This design was run with a modified .lib file in place of the original IHP SG13G2 PDK's. Gate delays, capacitances and power were changed (see the excerpt below), so these are not the results of the original IHP SG13G2. The PDK's .lef, .gds and wire RC files are unchanged.

`src/rtl/pulsador_cond.sv`:
```
// pulsador_cond: pedestrian-button front end for the traffic-light controller.
// Synchronises and debounces the raw button, latches a request until the
// controller acknowledges it, then ignores presses for LOCK_TICKS timebase
// ticks. Also generates the 1-cycle timebase tick.
module pulsador_cond #(
  parameter int DIV        = 50_000_000,
  parameter int DEB_CYCLES = 1_000_000,
  parameter int LOCK_TICKS = 5
) (
  input  logic clk,
  input  logic rst,
  input  logic pulsador_in,
  input  logic ack,
  output logic tick,
  output logic estable,
  output logic pulso,
  output logic pedido
);

  // Counter widths: enough bits for each counter's largest value, never below 1.
  localparam int DIV_W  = (DIV > 1) ? $clog2(DIV) : 1;
  localparam int DEB_W  = (DEB_CYCLES > 1) ? $clog2(DEB_CYCLES) : 1;
  localparam int LOCK_W = (LOCK_TICKS > 0) ? $clog2(LOCK_TICKS + 1) : 1;

  localparam logic [DIV_W-1:0]  DIV_LAST  = DIV_W'(DIV - 1);
  localparam logic [DEB_W-1:0]  DEB_LAST  = DEB_W'(DEB_CYCLES - 1);
  // With no lockout the LOCK state is unreachable, so the value is irrelevant.
  localparam logic [LOCK_W-1:0] LOCK_LAST = (LOCK_TICKS > 0) ? LOCK_W'(LOCK_TICKS - 1) : '0;

  typedef enum logic [1:0] {
    IDLE = 2'd0,
    PEND = 2'd1,
    LOCK = 2'd2
  } state_t;

  logic [1:0]        sync_reg;
  logic [DEB_W-1:0]  deb_cnt_reg;
  logic              estable_reg;
  logic              pulso_reg;
  logic [DIV_W-1:0]  div_cnt_reg;
  logic              tick_reg;
  state_t            state_reg;
  state_t            state_next;
  logic [LOCK_W-1:0] lock_cnt_reg;
  logic [LOCK_W-1:0] lock_cnt_next;
  logic              pedido_reg;

  // Two-flop synchroniser for the asynchronous button; only sync_reg[1] is used.
  always_ff @(posedge clk) begin
    if (!rst) begin
      sync_reg <= 2'b00;
    end else begin
      sync_reg <= {sync_reg[0], pulsador_in};
    end
  end

  // Debounce: a new level must persist DEB_CYCLES cycles; any gap restarts the count.
  // The rising-edge pulse is produced on the same edge estable rises.
  always_ff @(posedge clk) begin
    if (!rst) begin
      deb_cnt_reg <= '0;
      estable_reg <= 1'b0;
      pulso_reg   <= 1'b0;
    end else begin
      pulso_reg <= 1'b0;
      if (sync_reg[1] == estable_reg) begin
        deb_cnt_reg <= '0;
      end else if (deb_cnt_reg == DEB_LAST) begin
        estable_reg <= sync_reg[1];
        pulso_reg   <= sync_reg[1];
        deb_cnt_reg <= '0;
      end else begin
        deb_cnt_reg <= deb_cnt_reg + DEB_W'(1);
      end
    end
  end

  // Timebase: free-running divider, tick registered one cycle after the terminal count.
  always_ff @(posedge clk) begin
    if (!rst) begin
      div_cnt_reg <= '0;
      tick_reg    <= 1'b0;
    end else if (div_cnt_reg == DIV_LAST) begin
      div_cnt_reg <= '0;
      tick_reg    <= 1'b1;
    end else begin
      div_cnt_reg <= div_cnt_reg + DIV_W'(1);
      tick_reg    <= 1'b0;
    end
  end

  // Request FSM state, lockout counter and registered pedido.
  always_ff @(posedge clk) begin
    if (!rst) begin
      state_reg    <= IDLE;
      lock_cnt_reg <= '0;
      pedido_reg   <= 1'b0;
    end else begin
      state_reg    <= state_next;
      lock_cnt_reg <= lock_cnt_next;
      pedido_reg   <= (state_next == PEND);
    end
  end

  // Request FSM next state: ack beats a coincident press; presses are dropped in LOCK.
  always_comb begin
    state_next    = state_reg;
    lock_cnt_next = lock_cnt_reg;
    case (state_reg)
      IDLE: begin
        if (pulso_reg) begin
          state_next = PEND;
        end
      end
      PEND: begin
        if (ack) begin
          state_next    = (LOCK_TICKS > 0) ? LOCK : IDLE;
          lock_cnt_next = '0;
        end
      end
      LOCK: begin
        if (tick_reg) begin
          if (lock_cnt_reg == LOCK_LAST) begin
            state_next    = IDLE;
            lock_cnt_next = '0;
          end else begin
            lock_cnt_next = lock_cnt_reg + LOCK_W'(1);
          end
        end
      end
      default: begin
        state_next    = IDLE;
        lock_cnt_next = '0;
      end
    endcase
  end

  assign tick    = tick_reg;
  assign estable = estable_reg;
  assign pulso   = pulso_reg;
  assign pedido  = pedido_reg;

endmodule

```
`config.mk`:
```
export PLATFORM = ihp-sg13g2
export DESIGN_NAME = pulsador_cond
export DESIGN_NICKNAME = d
export VERILOG_FILES = /design/src/rtl/pulsador_cond.sv
export SDC_FILE = /design/constraint.sdc
export NUM_CORES = 1
export LEC_CHECK = 0
export ABC_AREA = 1
export BUFFER_PORTS_ARGS = -buffer_cell sg13g2_buf_1
export CAP_MARGIN = 20
export CORE_MARGIN = 25
export CORE_UTILIZATION = 60
export CTS_CLUSTER_DIAMETER = 30
export CTS_CLUSTER_SIZE = 4
export DETAILED_ROUTE_END_ITERATION = 7
export LIB_FILES = /design/modified/sg13g2_stdcell_typ_1p20V_25C.lib
export MAX_ROUTING_LAYER = Metal4
export PLACE_DENSITY_LB_ADDON = 0.05
export SKIP_CTS_REPAIR_TIMING = 1
export SLEW_MARGIN = 40
export SYNTH_ARGS = -nofsm -noshare
export SYNTH_HDL_FRONTEND = slang
export SYNTH_SLANG_ARGS = --single-unit
```
`constraint.sdc`:
```
create_clock -name clk -period 4.7 [get_ports clk]
set_input_delay 0.235 -clock clk [delete_from_list [all_inputs] [get_ports clk]]
set_output_delay 0.235 -clock clk [all_outputs]
set_load 0.05 [all_outputs]
```
`ihp-sg13g2_excerpts/config.mk`:
```
# Some lines of ihp-sg13g2/config.mk
# The design's config.mk overrides what is set with ?=.
export DONT_USE_CELLS += \
sg13g2_lgcp_1 \
sg13g2_sighold \
sg13g2_slgcp_1 \
sg13g2_dfrbp_2
export IO_PLACER_V ?= Metal2
export IO_PLACER_H ?= Metal3
export CORE_MARGIN ?= 17.5
export PLACE_DENSITY ?= 0.65
export MIN_ROUTING_LAYER    ?= Metal2
export MAX_ROUTING_LAYER    ?= Metal5
```
`ihp-sg13g2_excerpts/tech.lef`:
```
# Some lines of ihp-sg13g2/lef/sg13g2_tech.lef
LAYER Metal2
  TYPE ROUTING ;
  DIRECTION VERTICAL ;
  PITCH 0.48 ;
  WIDTH 0.20 ;
END Metal2
LAYER Metal3
  TYPE ROUTING ;
  DIRECTION HORIZONTAL ;
  PITCH 0.42 ;
  WIDTH 0.20 ;
END Metal3
LAYER Metal4
  TYPE ROUTING ;
  DIRECTION VERTICAL ;
  PITCH 0.48 ;
  WIDTH 0.20 ;
END Metal4
LAYER Metal5
  TYPE ROUTING ;
  DIRECTION HORIZONTAL ;
  PITCH 0.42 ;
  WIDTH 0.20 ;
END Metal5
# Some lines of ihp-sg13g2/lef/sg13g2_stdcell.lef
SITE CoreSite
  CLASS CORE ;
  SIZE 0.48 BY 3.78 ;
END CoreSite
```
`ihp-sg13g2_excerpts/setRC.tcl`:
```
# Some lines of ihp-sg13g2/setRC.tcl
# kohm/um and pF/um, for estimates until the routed wires are extracted.
set_layer_rc -layer Metal2 -resistance 2.53519E-03 -capacitance 1.69121E-04
set_layer_rc -layer Metal3 -resistance 1.54329E-03 -capacitance 1.82832E-04
set_layer_rc -layer Metal4 -resistance 6.31424E-04 -capacitance 1.66454E-04
set_layer_rc -layer Metal5 -resistance 6.84051E-04 -capacitance 8.57431E-05
set_wire_rc -signal -resistance 2.07259E-03 -capacitance 1.73072E-04
set_wire_rc -clock -resistance 2.48603E-03 -capacitance 1.44812E-04
```
`ihp-sg13g2_excerpts/modified/cells.lib`:
```
/* modified .lib (not the original values) */
/* Excerpt of the modified library that the flow read. It holds, for a selection of cell families,
   the type with the most instances after synthesis of run 1. It also covers part of the worst setup
   path after synthesis of run 1. Delay tables are given for some arcs of that path, cut to the rows
   and columns near its slews and loads. Further tables are examples, with their first few index
   points only. Other cells, attributes and tables are omitted. */
/* /design/modified/sg13g2_stdcell_typ_1p20V_25C.lib (modified) */
library (sg13g2_stdcell_typ_1p20V_25C) {
  delay_model : table_lookup;
  capacitive_load_unit (1,pf);
  leakage_power_unit : "1pW";
  time_unit : "1ns";
  voltage_unit : "1V";
  nom_voltage : 1.2;
  power_lut_template (POWER_7x7ds1) {
    variable_1 : input_transition_time;
    variable_2 : total_output_net_capacitance;
  }
  lu_table_template (TIMING_DELAY_7x7ds1) {
    variable_1 : input_net_transition;
    variable_2 : total_output_net_capacitance;
  }
  power_lut_template (passive_POWER_7x1ds1) {
    variable_1 : input_transition_time;
  }
  cell (sg13g2_a21oi_1) {
    area : 9.072;
    cell_leakage_power : 169.426;
    pin (Y) {
      direction : "output";
      function : "!((A1*A2)+B1)";
      max_capacitance : 0.3;
      timing () {
        related_pin : "A1";
        timing_sense : negative_unate;
        timing_type : combinational;
        cell_rise (TIMING_DELAY_7x7ds1) {
          index_1 ("0.0186, 0.0966, 0.174");
          index_2 ("0.001, 0.0234");
          values ( \
            "0.0450338, 0.171555", \
            "0.0697419, 0.202716", \
            "0.0832671, 0.228914" \
          );
        }
      }
    }
    pin (A1) {
      direction : "input";
      capacitance : 0.00337559;
    }
    pin (A2) {
      direction : "input";
      capacitance : 0.00341543;
    }
    pin (B1) {
      direction : "input";
      capacitance : 0.00322368;
    }
  }
  cell (sg13g2_and2_1) {
    area : 9.072;
    cell_leakage_power : 199.535;
    pin (X) {
      direction : "output";
      function : "(A*B)";
      max_capacitance : 0.3;
      timing () {
        related_pin : "A";
        timing_sense : positive_unate;
        timing_type : combinational;
        cell_rise (TIMING_DELAY_7x7ds1) {
          index_1 ("0.0966, 0.174");
          index_2 ("0.001, 0.0234");
          values ( \
            "0.0837141, 0.143008", \
            "0.101669, 0.161666" \
          );
        }
      }
    }
    pin (A) {
      direction : "input";
      capacitance : 0.00325448;
    }
    pin (B) {
      direction : "input";
      capacitance : 0.00324623;
    }
  }
  cell (sg13g2_buf_1) {
    area : 7.2576;
    cell_leakage_power : 217.324;
    pin (X) {
      direction : "output";
      function : "A";
      max_capacitance : 0.3;
      timing () {
        related_pin : "A";
        timing_sense : positive_unate;
        timing_type : combinational;
        cell_rise (TIMING_DELAY_7x7ds1) {
          index_1 ("0.0186, 0.0966");
          index_2 ("0.001, 0.0234");
          values ( \
            "0.0492039, 0.114162", \
            "0.0821446, 0.147736" \
          );
        }
      }
    }
    pin (A) {
      direction : "input";
      capacitance : 0.00262553;
    }
  }
  cell (sg13g2_dfrbpq_1) {
    area : 48.9888;
    cell_leakage_power : 709.617;
    pin (Q) {
      direction : "output";
      function : "IQ";
      max_capacitance : 0.3;
      timing () {
        related_pin : "CLK";
        timing_sense : non_unate;
        timing_type : rising_edge;
        cell_rise (TIMING_DELAY_7x7ds1) {
          index_1 ("0.0186, 0.0966");
          index_2 ("0.001, 0.0234");
          values ( \
            "0.112545, 0.15952", \
            "0.139596, 0.186985" \
          );
        }
      }
    }
    pin (CLK) {
      direction : "input";
      capacitance : 0.00321283;
      internal_power () {
        rise_power (passive_POWER_7x1ds1) {
          index_1 ("0.0186, 0.0966, 0.174");
          values ( \
            "0.0152446, 0.0147115, 0.0147479" \
          );
        }
      }
    }
    pin (D) {
      direction : "input";
      capacitance : 0.00164676;
    }
    pin (RESET_B) {
      direction : "input";
      capacitance : 0.00590053;
    }
    ff (IQ,IQN) {
      clear : "RESET_B'";
      clocked_on : "CLK";
      next_state : "D";
    }
  }
  cell (sg13g2_inv_1) {
    area : 5.4432;
    cell_leakage_power : 124.116;
    pin (Y) {
      direction : "output";
      function : "!(A)";
      max_capacitance : 0.3;
      timing () {
        related_pin : "A";
        timing_sense : negative_unate;
        timing_type : combinational;
        cell_rise (TIMING_DELAY_7x7ds1) {
          index_1 ("0.0186, 0.0966");
          index_2 ("0.001, 0.0234, 0.039");
          values ( \
            "0.0250889, 0.103574, 0.156327", \
            "0.0485967, 0.155402, 0.210257" \
          );
        }
      }
      internal_power () {
        related_pin : "A";
        rise_power (POWER_7x7ds1) {
          index_1 ("0.0186, 0.0966, 0.174");
          index_2 ("0.001, 0.0234, 0.039");
          values ( \
            "0.00198906, 0.00255781, 0.00254999", \
            "0.00198848, 0.00224121, 0.00234164", \
            "0.00222883, 0.00216825, 0.00222891" \
          );
        }
      }
    }
    pin (A) {
      direction : "input";
      capacitance : 0.00321154;
    }
  }
  cell (sg13g2_nand2_1) {
    area : 7.2576;
    cell_leakage_power : 177.928;
    pin (Y) {
      direction : "output";
      function : "!(A*B)";
      max_capacitance : 0.3;
    }
    pin (A) {
      direction : "input";
      capacitance : 0.00337654;
    }
    pin (B) {
      direction : "input";
      capacitance : 0.0034844;
    }
  }
  cell (sg13g2_nand3_1) {
    area : 9.072;
    pin (Y) {
      direction : "output";
      function : "!(A*B*C)";
      max_capacitance : 0.3;
      timing () {
        related_pin : "A";
        timing_sense : negative_unate;
        timing_type : combinational;
        cell_fall (TIMING_DELAY_7x7ds1) {
          index_1 ("0.0186, 0.0966, 0.174, 0.3294");
          index_2 ("0.001, 0.0234, 0.039");
          values ( \
            "0.0443689, 0.182045, 0.276039", \
            "0.0701148, 0.219252, 0.313781", \
            "0.0864895, 0.254852, 0.351252", \
            "0.109227, 0.314319, 0.420285" \
          );
        }
      }
    }
    pin (A) {
      direction : "input";
      capacitance : 0.00336933;
    }
    pin (B) {
      direction : "input";
      capacitance : 0.0035211;
    }
    pin (C) {
      direction : "input";
      capacitance : 0.00348563;
    }
  }
  cell (sg13g2_nor2_1) {
    area : 7.2576;
    cell_leakage_power : 113.605;
    pin (Y) {
      direction : "output";
      function : "!(A+B)";
      max_capacitance : 0.3;
      timing () {
        related_pin : "A";
        timing_sense : negative_unate;
        timing_type : combinational;
        cell_rise (TIMING_DELAY_7x7ds1) {
          index_1 ("0.0186, 0.0966");
          index_2 ("0.001, 0.0234");
          values ( \
            "0.0364947, 0.150438", \
            "0.0570812, 0.177515" \
          );
        }
      }
      internal_power () {
        related_pin : "B";
        rise_power (POWER_7x7ds1) {
          index_1 ("0.0186, 0.0966");
          index_2 ("0.001, 0.0234, 0.039");
          values ( \
            "0.00302731, 0.00359354, 0.00359694", \
            "0.00291426, 0.00325026, 0.0032984" \
          );
        }
      }
    }
    pin (A) {
      direction : "input";
      capacitance : 0.00425695;
    }
    pin (B) {
      direction : "input";
      capacitance : 0.00408668;
    }
  }
  cell (sg13g2_nor2_2) {
    area : 10.8864;
    pin (Y) {
      direction : "output";
      function : "!(A+B)";
      max_capacitance : 0.3;
      timing () {
        related_pin : "B";
        timing_sense : negative_unate;
        timing_type : combinational;
        cell_rise (TIMING_DELAY_7x7ds1) {
          index_1 ("0.0966, 0.174");
          index_2 ("0.001, 0.0234, 0.039");
          values ( \
            "0.0448789, 0.115921, 0.156535", \
            "0.054067, 0.140603, 0.18481" \
          );
        }
      }
    }
    pin (A) {
      direction : "input";
      capacitance : 0.00812465;
    }
    pin (B) {
      direction : "input";
      capacitance : 0.00784605;
    }
  }
  cell (sg13g2_nor2b_2) {
    area : 12.7008;
    pin (Y) {
      direction : "output";
      function : "!(A+!B_N)";
      max_capacitance : 0.6;
      timing () {
        related_pin : "A";
        timing_sense : negative_unate;
        timing_type : combinational;
        cell_rise (TIMING_DELAY_7x7ds1) {
          index_1 ("0.0186, 0.0966");
          index_2 ("0.001, 0.0468");
          values ( \
            "0.0267281, 0.145219", \
            "0.0446356, 0.175951" \
          );
        }
      }
    }
    pin (A) {
      direction : "input";
      capacitance : 0.00794031;
    }
    pin (B_N) {
      direction : "input";
      capacitance : 0.00375266;
    }
  }
  cell (sg13g2_nor3_2) {
    area : 16.3296;
    pin (Y) {
      direction : "output";
      function : "!(A+B+C)";
      max_capacitance : 0.6;
      timing () {
        related_pin : "C";
        timing_sense : negative_unate;
        timing_type : combinational;
        cell_rise (TIMING_DELAY_7x7ds1) {
          index_1 ("0.0186, 0.0966, 0.174, 0.3294, 0.6408");
          index_2 ("0.001, 0.0468");
          values ( \
            "0.0402792, 0.220568", \
            "0.0604888, 0.24607", \
            "0.0728983, 0.2727", \
            "0.0899476, 0.324343", \
            "0.114586, 0.40882" \
          );
        }
      }
    }
    pin (A) {
      direction : "input";
      capacitance : 0.00806357;
    }
    pin (B) {
      direction : "input";
      capacitance : 0.00805252;
    }
    pin (C) {
      direction : "input";
      capacitance : 0.00780059;
    }
  }
  cell (sg13g2_o21ai_1) {
    area : 9.072;
    cell_leakage_power : 146.902;
    pin (Y) {
      direction : "output";
      function : "!((A1+A2)*B1)";
      max_capacitance : 0.3;
      timing () {
        related_pin : "A1";
        timing_sense : negative_unate;
        timing_type : combinational;
        cell_rise (TIMING_DELAY_7x7ds1) {
          index_1 ("0.0186, 0.0966");
          index_2 ("0.001, 0.0234, 0.039");
          values ( \
            "0.0594889, 0.199028, 0.294576", \
            "0.08486, 0.227868, 0.323668" \
          );
        }
      }
    }
    pin (A1) {
      direction : "input";
      capacitance : 0.00343898;
    }
    pin (A2) {
      direction : "input";
      capacitance : 0.00340741;
    }
    pin (B1) {
      direction : "input";
      capacitance : 0.00327382;
    }
  }
  cell (sg13g2_tiehi) {
    area : 7.2576;
    cell_leakage_power : 108.584;
    pin (L_HI) {
      direction : "output";
      function : "1";
    }
  }
  cell (sg13g2_xnor2_1) {
    area : 14.5152;
    cell_leakage_power : 364.214;
    pin (Y) {
      direction : "output";
      function : "!(A^B)";
      max_capacitance : 0.3;
      timing () {
        related_pin : "A";
        timing_sense : non_unate;
        timing_type : combinational;
        cell_rise (TIMING_DELAY_7x7ds1) {
          index_1 ("0.0186, 0.0966, 0.174");
          index_2 ("0.001, 0.0234, 0.039");
          values ( \
            "0.0364454, 0.124898, 0.185152", \
            "0.0548983, 0.146451, 0.206949", \
            "0.0663616, 0.165066, 0.226087" \
          );
        }
      }
    }
    pin (A) {
      direction : "input";
      capacitance : 0.00697102;
    }
    pin (B) {
      direction : "input";
      capacitance : 0.0063095;
    }
  }
}
```
The following results are with the modified .lib, not the original.
---- After elaboration in Yosys (flattened, before gate mapping) ----
Index checks and enable logic that the tools add are counted.
storage, ports and cells
  bits in writable memories ............... 0
  output and inout bits ................... 4
  word-level logic and storage cells ...... 41
  bits in registers ....................... 57
  memories kept ........................... 0
  memory bits (read-only) ................. 0
  latch bits .............................. 0
  input port bits ......................... 4
cells by class
  equal/unequal tests ..................... 9
  shift operators ......................... 0
  multiplexer cells ....................... 10
  div/mod/pow operators ................... 0
  $add $sub $neg .......................... 3
  multiply operators ...................... 0
  bitwise operators ....................... 4
  reductions and logical operators ........ 6
  magnitude comparators ................... 0
operators with widths
  kind                                                                    number
  26-bit by 1-bit adder with 26-bit output (second input constant)        1
  26-bit equality test (second input constant)                            1
  20-bit by 1-bit adder with 20-bit output (second input constant)        1
  20-bit equality test (second input constant)                            1
  3-bit 2-to-1 mux                                                        3
  3-bit case mux with 3 select lines                                      1
  2-bit 2-to-1 mux                                                        4
  2-bit case mux with 3 select lines                                      1
  3-bit OR reduction                                                      2
  2-bit by 1-bit equality test with 1-bit output (second input constant)  2
  2-bit != test (second input constant)                                   2
  1-bit NOT                                                               4
  3-bit by 1-bit adder with 3-bit output (second input constant)          1
  3-bit equality test (second input constant)                             1
  3-bit AND reduction                                                     1
  2-bit equality test (second input constant)                             1
  2-bit logical NOT                                                       1
  2-bit AND reduction                                                     1
  2-bit OR reduction                                                      1
  1-bit equality test                                                     1
  1-bit 2-to-1 mux                                                        1

---- Logic depth before layout (Yosys ltp) ----
Gate-level depths: netlist of run 1.
  depth after elaboration ................. 5
  gate-level depth with buffers ........... 14

---- Worst setup path after synthesis of run 1 ----
No wires, ideal clock.
  path type ............................... reg-to-reg
  start point ............................. register div_cnt_reg[0]
  end point ............................... register div_cnt_reg[25]
  library setup time ...................... 87 ps
  stages on the path, launching flop included .. 14
  period minus slack after synthesis ...... 1616 ps
  data required time ...................... 4613 ps
  buffers on the path ..................... 0
  setup slack ............................. 3084 ps
  arrival ................................. 1530 ps
  cells stage by stage .................... dfrbpq_1 > nand2_2 > nor3_2 > nand2_2 > nor2b_2 > nand2_2 > nor2_2 > nand3_1 > nor3_2 > nand3_1 > nor3_2 > and2_1 > nor2_1 > nor2_1
between the ends
  word-level cells in the longest chain between the ends .. 2
  elaborated cells between the ends (all ways) .. 3
  those cells by class .................... add/sub (1); eq/ne (1); reduce/logical (1)
RTL lines
  what                                                                                              line  source
  start: declaration                                                                                40    logic [DIV_W-1:0] div_cnt_reg;
  start signal: assignment                                                                          87    div_cnt_reg <= div_cnt_reg + DIV_W'(1);
  parallel branches: the longest is 2 deep, another holds 26-bit by 1-bit adder with 26-bit output  -
Several ways; the timed one is not identified.
A chain may end at the register's enable or synchronous reset.

---- Worst setup path after layout of run 1 ----
Ends and elaborated chain as after synthesis.

---- Cells and area after synthesis of run 1, for the excerpt's cell types ----
instances and area
  library cell                  number  area (µm²)
  nor2_1                        67      486.3
  dfrbpq_1                      56      2743.4
  inv_1                         54      293.9
  o21ai_1                       11      99.8
  nand2_1                       10      72.6
  nand3_1                       9       81.6
  nor3_2                        8       130.6
  and2_1                        7       63.5
  a21oi_1                       4       36.3
  xnor2_1                       3       43.5
  nor2_2                        2       21.8
  buf_1                         2       14.5
  nor2b_2                       1       12.7
  tiehi                         1       7.3
  types not in the excerpt (9)  63      598.7
  total                         298     4706.5

---- Cell delays on the worst setup path before layout of run 1 ----
No wires, ideal clock.
start of the path
  path type ............................... reg-to-reg
  clock arrival at the launching flip-flop .. 0.0000 ns
arcs
  library cell  arc       transitions   slew at the input (ns)  load (pF)  arc delay (ns)  arrival at the output (ns)
  dfrbpq_1      CLK -> Q  rise -> rise  0.0000                  0.0154     0.1362          0.1362
  nand2_2       B -> Y    rise -> fall  0.0521                  0.0147     0.0760          0.2122
  nor3_2        C -> Y    fall -> rise  0.0590                  0.0150     0.1067          0.3188
  nand2_2       A -> Y    rise -> fall  0.1158                  0.0109     0.0798          0.3987
  nor2b_2       A -> Y    fall -> rise  0.0610                  0.0145     0.0733          0.4720
  nand2_2       A -> Y    rise -> fall  0.0723                  0.0273     0.1091          0.5811
  nor2_2        B -> Y    fall -> rise  0.0983                  0.0152     0.0903          0.6714
  nand3_1       A -> Y    rise -> fall  0.0788                  0.0147     0.1538          0.8252
  nor3_2        C -> Y    fall -> rise  0.1492                  0.0144     0.1262          0.9514
  nand3_1       A -> Y    rise -> fall  0.1230                  0.0262     0.2487          1.2002
  nor3_2        C -> Y    fall -> rise  0.2418                  0.0145     0.1436          1.3438
  and2_1        A -> X    rise -> rise  0.1344                  0.0084     0.1122          1.4560
  nor2_1        B -> Y    rise -> fall  0.0430                  0.0043     0.0325          1.4884
  nor2_1        A -> Y    fall -> rise  0.0247                  0.0016     0.0414          1.5298
at the end point
  arrival ................................. 1.5298 ns
  data required time ...................... 4.6133 ns
  setup slack ............................. 3.0835 ns

The following results are with the modified .lib, not the original.
==> impl_metrics.py, run 1 <==
metrics = {
    "outcome": {
        "status": "finished clean",
    },
    "critical_path": {
        "rr_endpoint": "div_cnt_reg[25]$_SDFF_PP0_",
        "cp-end-kind": "flop",
        "setup.reg_to_reg.worst_slack_ns": 2.81,
        "worst_ep_required_time_ns": 4.86,
        "crit_fanout": 6,
        "cp.arrival_ns": 2.04,
        "r2r_cells": 13,
        "start_kind": "flop",
        "cp_cell_sequence": "nand2_2 -> nor3_2 -> nand2_2 -> nor2b_2 -> nand2_2 -> nor2_2 -> nand3_1 -> nor3_2 -> nand3_1 -> nor3_2 -> and2_1 -> nor2_1 -> nor2_1",
        "reg2reg_from": "div_cnt_reg[0]$_SDFF_PP0_",
        "crit_type": "reg2reg",
        "crit_family": "simple AND/OR/NAND/NOR gates",
        "crit_slowest_cell": "nand3_1",
        "path_buf_inv": 0,
        "critPathMaxStageDelay_ns": 0.30,
    },
    "placed_design": {
        "post-place-ws_ns": 2.82,
        "hpwlAfterDp_mm": 4.44,
        "placed_area_sq_um": 5180,
        "port_buffers": 7,
        "place_congestion": 0.613,
        "placed_cells": 363,
    },
    "route": {
        "wl_metal3_mm": 2.49,
        "routed_wl_mm": 5.65,
        "via_count": 1878,
        "drt_iter0_markers": 72,
        "dr.pass1.iters": 4,
        "postRouteAntennaNets": 0,
        "metal4_wirelength_microns": 40,
        "wl_per_cell_microns": 15.2,
        "avgViaCountPerCell": 5.05,
        "drc": 0,
        "wl_metal2_mm": 3.12,
    },
    "layout": {
        "syn2layout_area_growth_pct": 12.8,
        "final_area_sq_um": 5310,
        "layout-drive-gt1-share": 0.0726,
        "finish.utilization": 0.695,
        "stdcell_count": 372,
        "largest_reg_flops": 26,
        "diodes": 0,
        "nets": 378,
    },
    "power_and_ir_drop": {
        "ir_worst_vdd_uv": 1560,
        "cell_internal_pwr_mw": 0.990,
        "swShare": 0.108,
        "leakage_nw": 279,
        "finalPower_mw": 1.11,
        "power.share.clock": 0.176,
        "powerDensity_nw_per_um2": 209,
        "p_seq_frac": 0.805,
        "combPwrFrac": 0.019,
        "p_switching_mw": 0.120,
    },
    "floorplan": {
        "die_x_microns": 139,
        "tapCellCount": 0,
        "core_area_sq_um": 7640,
        "rows": 23,
        "die_area_sq_um": 19200,
        "start_util": 0.616,
        "boundaryPins": 8,
        "fp.dieH_microns": 139,
    },
    "clocking": {
        "htree_levels": 3,
        "clk_pin_slew_ns": 0.05,
        "cts_tree": "done",
        "cts_buffer_depth": 2,
        "clock-sinks": 56,
        "cts-root-buf": "buf_4",
        "clk_latency_ns": 0.24,
        "cts_buffers": 9,
    },
    "global_route": {
        "antenna_found_initial": 0,
        "gr-usage-metal2": 0.109,
        "grt_pass1_vias": 1972,
        "grt_pass1_wl_mm": 9.94,
        "grt_max_degree": 9,
        "use_metal3": 0.0690,
        "busiest_layer": "Metal2",
        "gr-usage-metal4": 0,
        "grt-ovfl-total": 0,
        "grt_util_all_layers": 0.0602,
    },
    "sta": {
        "finalSetupViolations": 0,
        "max_freq_mhz": 530,
        "skew_ns": 0.00320,
        "tns_ns": 0,
        "hold_violations": 0,
        "drv_slew": 0,
        "layout_min_cycle_time_ns": 1.89,
        "drv_fanout": 0,
        "slew_headroom": 0.884,
        "rsz0062_at_grt": "no",
        "max_slew.worst_pin.slew_ns": 0.290,
        "whs_ns": 0.133,
        "finalCritPeriodShare": 0.401,
        "setup_ws_ns": 2.81,
    },
    "synth": {
        "yosys_warnings": 1,
        "synthDistinctLibCells": 23,
        "synth_commonest_cells": "nor2_1 (67), dfrbpq_1 (56), inv_1 (54), nor3_1 (39), o21ai_1 (11)",
        "syn-cell-area_sq_um": 4710,
        "yosysMostFrequentCell": "nor2_1",
        "synthTopCellsByArea": "dfrbpq_1 (58%), nor2_1 (10%), nor3_1 (7.5%)",
        "synth_area_leader_cell": "dfrbpq_1",
        "synthCells": 298,
        "syn_area_per_cell_sq_um": 15.8,
        "ys.flop_type": "dfrbpq_1",
        "synth_top_area_frac": 0.583,
        "yosysSeqAreaShare": 0.583,
        "ys_seq_elements": 56,
    },
    "worst_hold_path": {
        "hold_end": "sync_reg[0]$_SDFF_PN0_",
        "whs_path_depth": 2,
        "holdCritStartpoint": "pulsador_in",
        "min_path_type": "in2reg",
    },
    "flow_run": {
        "cap_violations": 0,
    },
}
==> final cells by class <==
type / instances / area (sq um)
Clock buffer: 9 / 131
Sequential cell: 56 / 2740
Tie cell: 56 / 406
Inverter: 56 / 308
Timing Repair Buffer: 12 / 87.1
Fill cell: 391 / 2330
Multi-Input combinational cell: 183 / 1630
==> cell usage in the layout, fill, tap and decap left out, types with 8 or more instances in the layout <==
master | synthesis | routed
nor2_1 | 67 | 67
dfrbpq_1 | 56 | 56
tiehi | 1 | 56
inv_1 | 54 | 54
nor3_1 | 39 | 39
buf_1 | 2 | 12
o21ai_1 | 11 | 11
nand2_1 | 10 | 10
nand3_1 | 9 | 9
buf_4 | 0 | 9
nor3_2 | 8 | 8
==> power by group through the flow <==
stage	clock network [mW]	logic, mW	registers [mW]
after CTS	0.203	0.0204	0.894
after floorplan	0	0.0162	0.907
final	0.195	0.0208	0.894
after global placement	0	0.0202	0.908
after global routing	0.219	0.0240	0.893
after detailed placement	0	0.0203	0.908
==> logic make-up (layout without fill, tap and decap cells) <==
kind of cell	count (synthesis)	count (layout)	synth area share
compound gates	17	17	0.0339
buf+inv	58	77	0.0686
flops	56	56	0.583
simple gates	163	163	0.304
xor+xnor	3	3	0.00925
other cells	1	56	0.00154
==> how the worst max path moves through the flow <==
stage / to / slack, ns / depth (start not counted) / startpoint
2_1_floorplan: div_cnt_reg[25]$_SDFF_PP0_ / 3.08 / 13 / div_cnt_reg[0]$_SDFF_PP0_
5_1_grt: div_cnt_reg[25]$_SDFF_PP0_ / 2.61 / 13 / div_cnt_reg[0]$_SDFF_PP0_
3_3_place_gp: div_cnt_reg[25]$_SDFF_PP0_ / 2.89 / 13 / div_cnt_reg[0]$_SDFF_PP0_
3_5_place_dp: div_cnt_reg[25]$_SDFF_PP0_ / 2.82 / 13 / div_cnt_reg[0]$_SDFF_PP0_
6_report: div_cnt_reg[25]$_SDFF_PP0_ / 2.81 / 13 / div_cnt_reg[0]$_SDFF_PP0_
4_1_cts: div_cnt_reg[25]$_SDFF_PP0_ / 2.80 / 13 / div_cnt_reg[0]$_SDFF_PP0_
==> metal layers <==
layer | share of wire | vias up
Metal3 | 0.44 | 13
Metal1 | - | 1087
Metal2 | 0.55 | 778
Metal5 | 0 | -
Metal4 | 0.0071 | 0
(Power assumes the default switching activity.)
==> inputs of run 2 (changes only) <==
==> constraint.sdc (replaced) <==
create_clock -name clk -period 1.8 [get_ports clk]
set_input_delay 0.09 -clock clk [delete_from_list [all_inputs] [get_ports clk]]
set_output_delay 0.09 -clock clk [all_outputs]
set_load 0.05 [all_outputs]
The following results are with the modified .lib, not the original.
==> impl_metrics.py, run 2 (synthesized netlist as in run 1, its figures left out) <==
metrics = {
    "outcome": {
        "status": "finished clean",
    },
    "worst_hold_path": {
        "hold_end": "sync_reg[0]$_SDFF_PN0_",
        "holdCritStartpoint": "rst",
        "whs_path_depth": 2,
        "min_path_type": "in2reg",
    },
    "global_route": {
        "grt_util_all_layers": 0.0615,
        "antenna_found_initial": 0,
        "grt-ovfl-total": 0,
        "grt_pass1_wl_mm": 10.1,
        "grt_pass1_vias": 1910,
        "grt_max_degree": 9,
    },
    "layout": {
        "layout_common_cells": "nor2_1 (67), tiehi (56), dfrbpq_1 (55), inv_1 (54), nor3_1 (39)",
        "layout_commonest_cell": "nor2_1",
        "regArea_sq_um": 2750,
        "largest_reg_flops": 26,
        "multi_input_area_sq_um": 1640,
        "fillerInstances": 380,
        "layout-drive-gt1-share": 0.0842,
        "syn2layout_area_growth_pct": 16.6,
        "diodes": 0,
        "nets": 398,
        "stdcell_count": 392,
    },
    "sta": {
        "finalCritPeriodShare": 0.930,
        "skew_ns": 0.00221,
        "slew_headroom": 0.892,
        "whs_ns": 0.0470,
        "tns_ns": 0,
        "max_slew.worst_pin.slew_ns": 0.271,
        "drv_slew": 0,
        "max_freq_mhz": 598,
        "drv_fanout": 0,
        "hold_violations": 0,
        "finalSetupViolations": 0,
        "rsz0062_at_grt": "yes",
        "layout_min_cycle_time_ns": 1.67,
    },
    "critical_path": {
        "crit_slowest_cell": "nand3_1",
        "crit_type": "reg2reg",
        "setup.reg_to_reg.worst_slack_ns": 0.13,
        "rr_endpoint": "deb_cnt_reg[19]$_SDFF_PP0_",
        "reg2reg_from": "deb_cnt_reg[0]$_SDFF_PP0_",
        "start_kind": "flop",
        "cp-end-kind": "flop",
        "r2r_cells": 12,
        "cp_cell_sequence": "nand2_2 -> nor3_2 -> nand3_1 -> nor3_2 -> nand3_1 -> nor3_2 -> nand3_1 -> buf_4 -> nor3_2 -> nand3_1 -> xnor2_1 -> nor2b_1",
        "worst_ep_required_time_ns": 1.95,
        "crit_fanout": 4,
        "cp.arrival_ns": 1.83,
        "critPathMaxStageDelay_ns": 0.18,
    },
    "floorplan": {
        "fp.dieH_microns": 139,
        "die_area_sq_um": 19200,
        "rows": 23,
        "core_area_sq_um": 7640,
        "tapCellCount": 0,
        "boundaryPins": 8,
        "die_x_microns": 139,
        "start_util": 0.616,
    },
    "route": {
        "drt_iter0_markers": 128,
        "dr.pass1.iters": 4,
        "avgViaCountPerCell": 5.03,
        "postRouteAntennaNets": 0,
        "routed_wl_mm": 6.13,
        "drc": 0,
        "via_count": 1970,
        "wl_per_cell_microns": 15.6,
    },
    "power_and_ir_drop": {
        "powerDensity_nw_per_um2": 528,
        "ir_worst_vdd_uv": 3250,
        "leakage_nw": 262,
        "finalPower_mw": 2.90,
    },
    "clocking": {
        "cts_buffer_depth": 2,
        "htree_levels": 3,
        "cts_buffers": 9,
        "cts-root-buf": "buf_4",
        "cts_tree": "done",
        "clk_pin_slew_ns": 0.05,
        "clock-sinks": 56,
        "clk_latency_ns": 0.24,
    },
    "flow_run": {
        "cap_violations": 0,
    },
    "placed_design": {
        "place_congestion": 0.596,
        "placed_cells": 367,
        "hpwlAfterDp_mm": 4.57,
        "port_buffers": 7,
    },
}
run 2: layout make-up:
cell class              instances  area share
multi-input cells             183       0.299
tie cells                      56      0.0740
repair buffers                 32      0.0469
clock buffers                   9      0.0238
inverters                      56      0.0562
flip-flops and latches         56       0.500
run 2: critical path, delay by kind of cell (launching register included):
kind	cells	cell delay, ns
buffers and inverters	1	0.10
and+or+nand+nor	10	1.26
xor gates and xnor gates	1	0.09
DFF	1	0.15
run 2: metal layers:
layer	up-vias	GRT usage	routed length, microns
Metal1	1125	-	-
Metal2	818	0.116	3400
Metal3	27	0.0672	2610
Metal4	0	0	117
Metal5	-	-	0
run 2: worst max path at each step:
stage | startpoint | to | slack [ns] | depth (start not counted)
after detailed placement | deb_cnt_reg[0]$_SDFF_PP0_ | deb_cnt_reg[17]$_SDFF_PP0_ | 0.02 | 12
final | deb_cnt_reg[0]$_SDFF_PP0_ | deb_cnt_reg[19]$_SDFF_PP0_ | 0.13 | 12
after global placement | deb_cnt_reg[0]$_SDFF_PP0_ | deb_cnt_reg[19]$_SDFF_PP0_ | 0.11 | 11
after CTS | deb_cnt_reg[0]$_SDFF_PP0_ | deb_cnt_reg[17]$_SDFF_PP0_ | -0.005 | 12
after global routing | deb_cnt_reg[0]$_SDFF_PP0_ | deb_cnt_reg[17]$_SDFF_PP0_ | -0.05 | 13
after floorplan | div_cnt_reg[0]$_SDFF_PP0_ | div_cnt_reg[25]$_SDFF_PP0_ | 0.18 | 13
run 2: per-stage QoR:
step,area (sq um),setup WS [ns],utilization
final,5490,0.127,0.719
after global routing,5490,-0.0456,0.719
after CTS,5340,-0.00514,0.699
after detailed placement,5210,0.0238,0.682
after global placement,5210,0.113,0.682
after floorplan,5110,0.184,-
run 2: where the power goes:
part / internal, mW / switching [mW]
Combinational: 0.0161 / 0.0402
Clock: 0.240 / 0.267
Sequential: 2.33 / 0.00525
==> inputs of run 3 (changes only) <==
--- a/config.mk
+++ b/config.mk
@@ -9,14 +9,14 @@
 export BUFFER_PORTS_ARGS = -buffer_cell sg13g2_buf_1
 export CAP_MARGIN = 20
 export CORE_MARGIN = 25
-export CORE_UTILIZATION = 60
-export CTS_CLUSTER_DIAMETER = 30
+export CORE_UTILIZATION = 50
 export CTS_CLUSTER_SIZE = 4
 export DETAILED_ROUTE_END_ITERATION = 7
 export LIB_FILES = /design/modified/sg13g2_stdcell_typ_1p20V_25C.lib
 export MAX_ROUTING_LAYER = Metal4
 export PLACE_DENSITY_LB_ADDON = 0.05
 export SKIP_CTS_REPAIR_TIMING = 1
+export SKIP_LAST_GASP = 1
 export SLEW_MARGIN = 40
 export SYNTH_ARGS = -nofsm -noshare
 export SYNTH_HDL_FRONTEND = slang
The following results are with the modified .lib, not the original.
==> impl_metrics.py, run 3 (synthesized netlist as in run 1, its figures left out) <==
metrics = {
    "placed_design": {
        "hpwlAfterDp_mm": 4.58,
        "place_congestion": 0.588,
        "placed_cells": 367,
        "port_buffers": 7,
    },
    "layout": {
        "diodes": 0,
        "finish.utilization": 0.598,
        "multi_input_area_sq_um": 1640,
        "layout-drive-gt1-share": 0.0855,
        "syn2layout_area_growth_pct": 15.8,
        "fillerInstances": 510,
        "largest_reg_flops": 26,
        "layout_commonest_cell": "nor2_1",
        "stdcell_count": 386,
        "layout_common_cells": "nor2_1 (67), dfrbpq_1 (56), tiehi (56), inv_1 (53), nor3_1 (39)",
        "nets": 392,
        "regArea_sq_um": 2740,
    },
    "sta": {
        "max_slew.worst_pin.slew_ns": 0.267,
        "finalSetupViolations": 0,
        "tns_ns": 0,
        "drv_fanout": 0,
        "layout_min_cycle_time_ns": 1.67,
        "skew_ns": 0.00534,
        "rsz0062_at_grt": "yes",
        "slew_headroom": 0.894,
        "finalCritPeriodShare": 0.929,
        "drv_slew": 0,
        "max_freq_mhz": 598,
        "hold_violations": 0,
    },
    "route": {
        "top_layer": "Metal4",
        "avgViaCountPerCell": 5.02,
        "metal4_wirelength_microns": 117,
        "wl_per_cell_microns": 15.5,
        "dr.pass1.iters": 4,
        "drc": 0,
        "wl_metal2_mm": 3.07,
        "drt_iter0_markers": 110,
        "postRouteAntennaNets": 0,
        "routed_wl_mm": 5.97,
        "via_count": 1936,
        "wl_metal3_mm": 2.79,
    },
    "critical_path": {
        "r2r_cells": 14,
        "worst_ep_required_time_ns": 1.95,
        "cp.arrival_ns": 1.82,
        "cp-end-kind": "flop",
        "crit_start": "div_cnt_reg[0]$_SDFF_PP0_",
        "setup.reg_to_reg.worst_slack_ns": 0.13,
        "critPathCapture": "div_cnt_reg[25]$_SDFF_PP0_",
        "start_kind": "flop",
        "reg2reg_from": "div_cnt_reg[0]$_SDFF_PP0_",
        "crit_type": "reg2reg",
        "rr_endpoint": "div_cnt_reg[25]$_SDFF_PP0_",
        "crit_fanout": 5,
    },
    "clocking": {
        "cts_tree": "done",
        "cts_buffer_depth": 2,
        "cts_buffers": 9,
        "clk_latency_ns": 0.24,
        "htree_levels": 3,
        "clk_pin_slew_ns": 0.05,
        "clock-sinks": 56,
        "cts-root-buf": "buf_4",
    },
    "global_route": {
        "grt_util_all_layers": 0.0573,
        "grt_pass1_wl_mm": 10.3,
        "grt_max_degree": 9,
        "grt-ovfl-total": 0,
        "antenna_found_initial": 0,
        "grt_pass1_vias": 1958,
    },
    "power_and_ir_drop": {
        "leakage_nw": 436,
        "powerDensity_nw_per_um2": 533,
        "ir_worst_vdd_uv": 3370,
        "swShare": 0.108,
        "power.share.clock": 0.175,
        "p_seq_frac": 0.804,
        "p_switching_mw": 0.314,
        "cell_internal_pwr_mw": 2.59,
        "combPwrFrac": 0.020,
    },
    "flow_run": {
        "cap_violations": 0,
    },
    "floorplan": {
        "start_util": 0.516,
        "die_x_microns": 147,
        "fp.dieH_microns": 147,
        "die_area_sq_um": 21600,
        "boundaryPins": 8,
        "core_area_sq_um": 9120,
        "rows": 25,
        "tapCellCount": 0,
    },
    "outcome": {
        "status": "finished clean",
    },
    "worst_hold_path": {
        "min_path_type": "in2reg",
    },
}
-- run 3: cell count changes in the layout (fill, tap and decap cells not counted) --
| cell | previous run | this run |
|---|---|---|
| dfrbpq_2 | 1 | 0 |
| inv_2 | 2 | 3 |
| dfrbpq_1 | 55 | 56 |
| buf_4 | 11 | 9 |
| inv_1 | 54 | 53 |
| buf_8 | 0 | 1 |
| buf_1 | 28 | 22 |
| buf_2 | 1 | 2 |
-- run 3: cell type report --
class | count | area share
Multi-Input combinational cell | 183 | 0.301
Inverter | 56 | 0.0569
Sequential cell | 56 | 0.503
Clock buffer | 9 | 0.0240
Timing Repair Buffer | 26 | 0.0400
Tie cell | 56 | 0.0746
-- run 3: stage by stage --
| step | area [sq um] | hold slack (ns) | total power, mW | worst slack, ns |
|---|---|---|---|---|
| after floorplan | 5110 | 0.159 | 2.41 | 0.184 |
| after global placement | 5230 | 0.197 | 2.43 | 0.137 |
| after detailed placement | 5230 | 0.193 | 2.43 | 0.107 |
| after CTS | 5360 | -0.0233 | 2.92 | 0.0902 |
| after global routing | 5450 | 0.0463 | 2.98 | -0.0893 |
| final | 5450 | 0.0567 | 2.90 | 0.127 |
-- run 3: layer usage --
metal / vias up / GRT usage
Metal1: 1115 / -
Metal3: 26 / 0.0682
Metal5: - / -
Metal2: 795 / 0.100
Metal4: 0 / 0
-- run 3: power by group through the flow --
stage	Combinational [mW]	Sequential (mW)	Clock, mW
floorplan	0.0423	2.37	0
global placement	0.0558	2.37	0
detailed placement	0.0556	2.37	0
CTS	0.0559	2.33	0.530
global route	0.0671	2.33	0.581
finish	0.0592	2.34	0.509
-- run 3: worst max-delay path, cell delays in order, from the launching register on --
cell      delay (ns)
dfrbpq_1        0.16
nand2_2         0.08
nor3_2          0.12
nand2_2         0.09
nor2b_2         0.08
nand2_2         0.07
nor2_2          0.09
nand3_1         0.20
nor3_2          0.14
nand3_1         0.09
buf_2           0.13
nor3_2          0.14
and2_1          0.12
nor2_1          0.03
nor2_1          0.05
-- run 3: worst min-delay path by stage --
stage               depth (start not counted)                   start                      to  slack (ns)
floorplan                                   1                     rst  sync_reg[0]$_SDFF_PN0_        0.16
global placement                            1  sync_reg[0]$_SDFF_PN0_  sync_reg[1]$_SDFF_PN0_        0.20
detailed placement                          1  sync_reg[0]$_SDFF_PN0_  sync_reg[1]$_SDFF_PN0_        0.19
CTS                                         2             pulsador_in  sync_reg[0]$_SDFF_PN0_       -0.02
global route                                2                     rst  sync_reg[1]$_SDFF_PN0_        0.05
finish                                      2                     rst  sync_reg[1]$_SDFF_PN0_        0.06
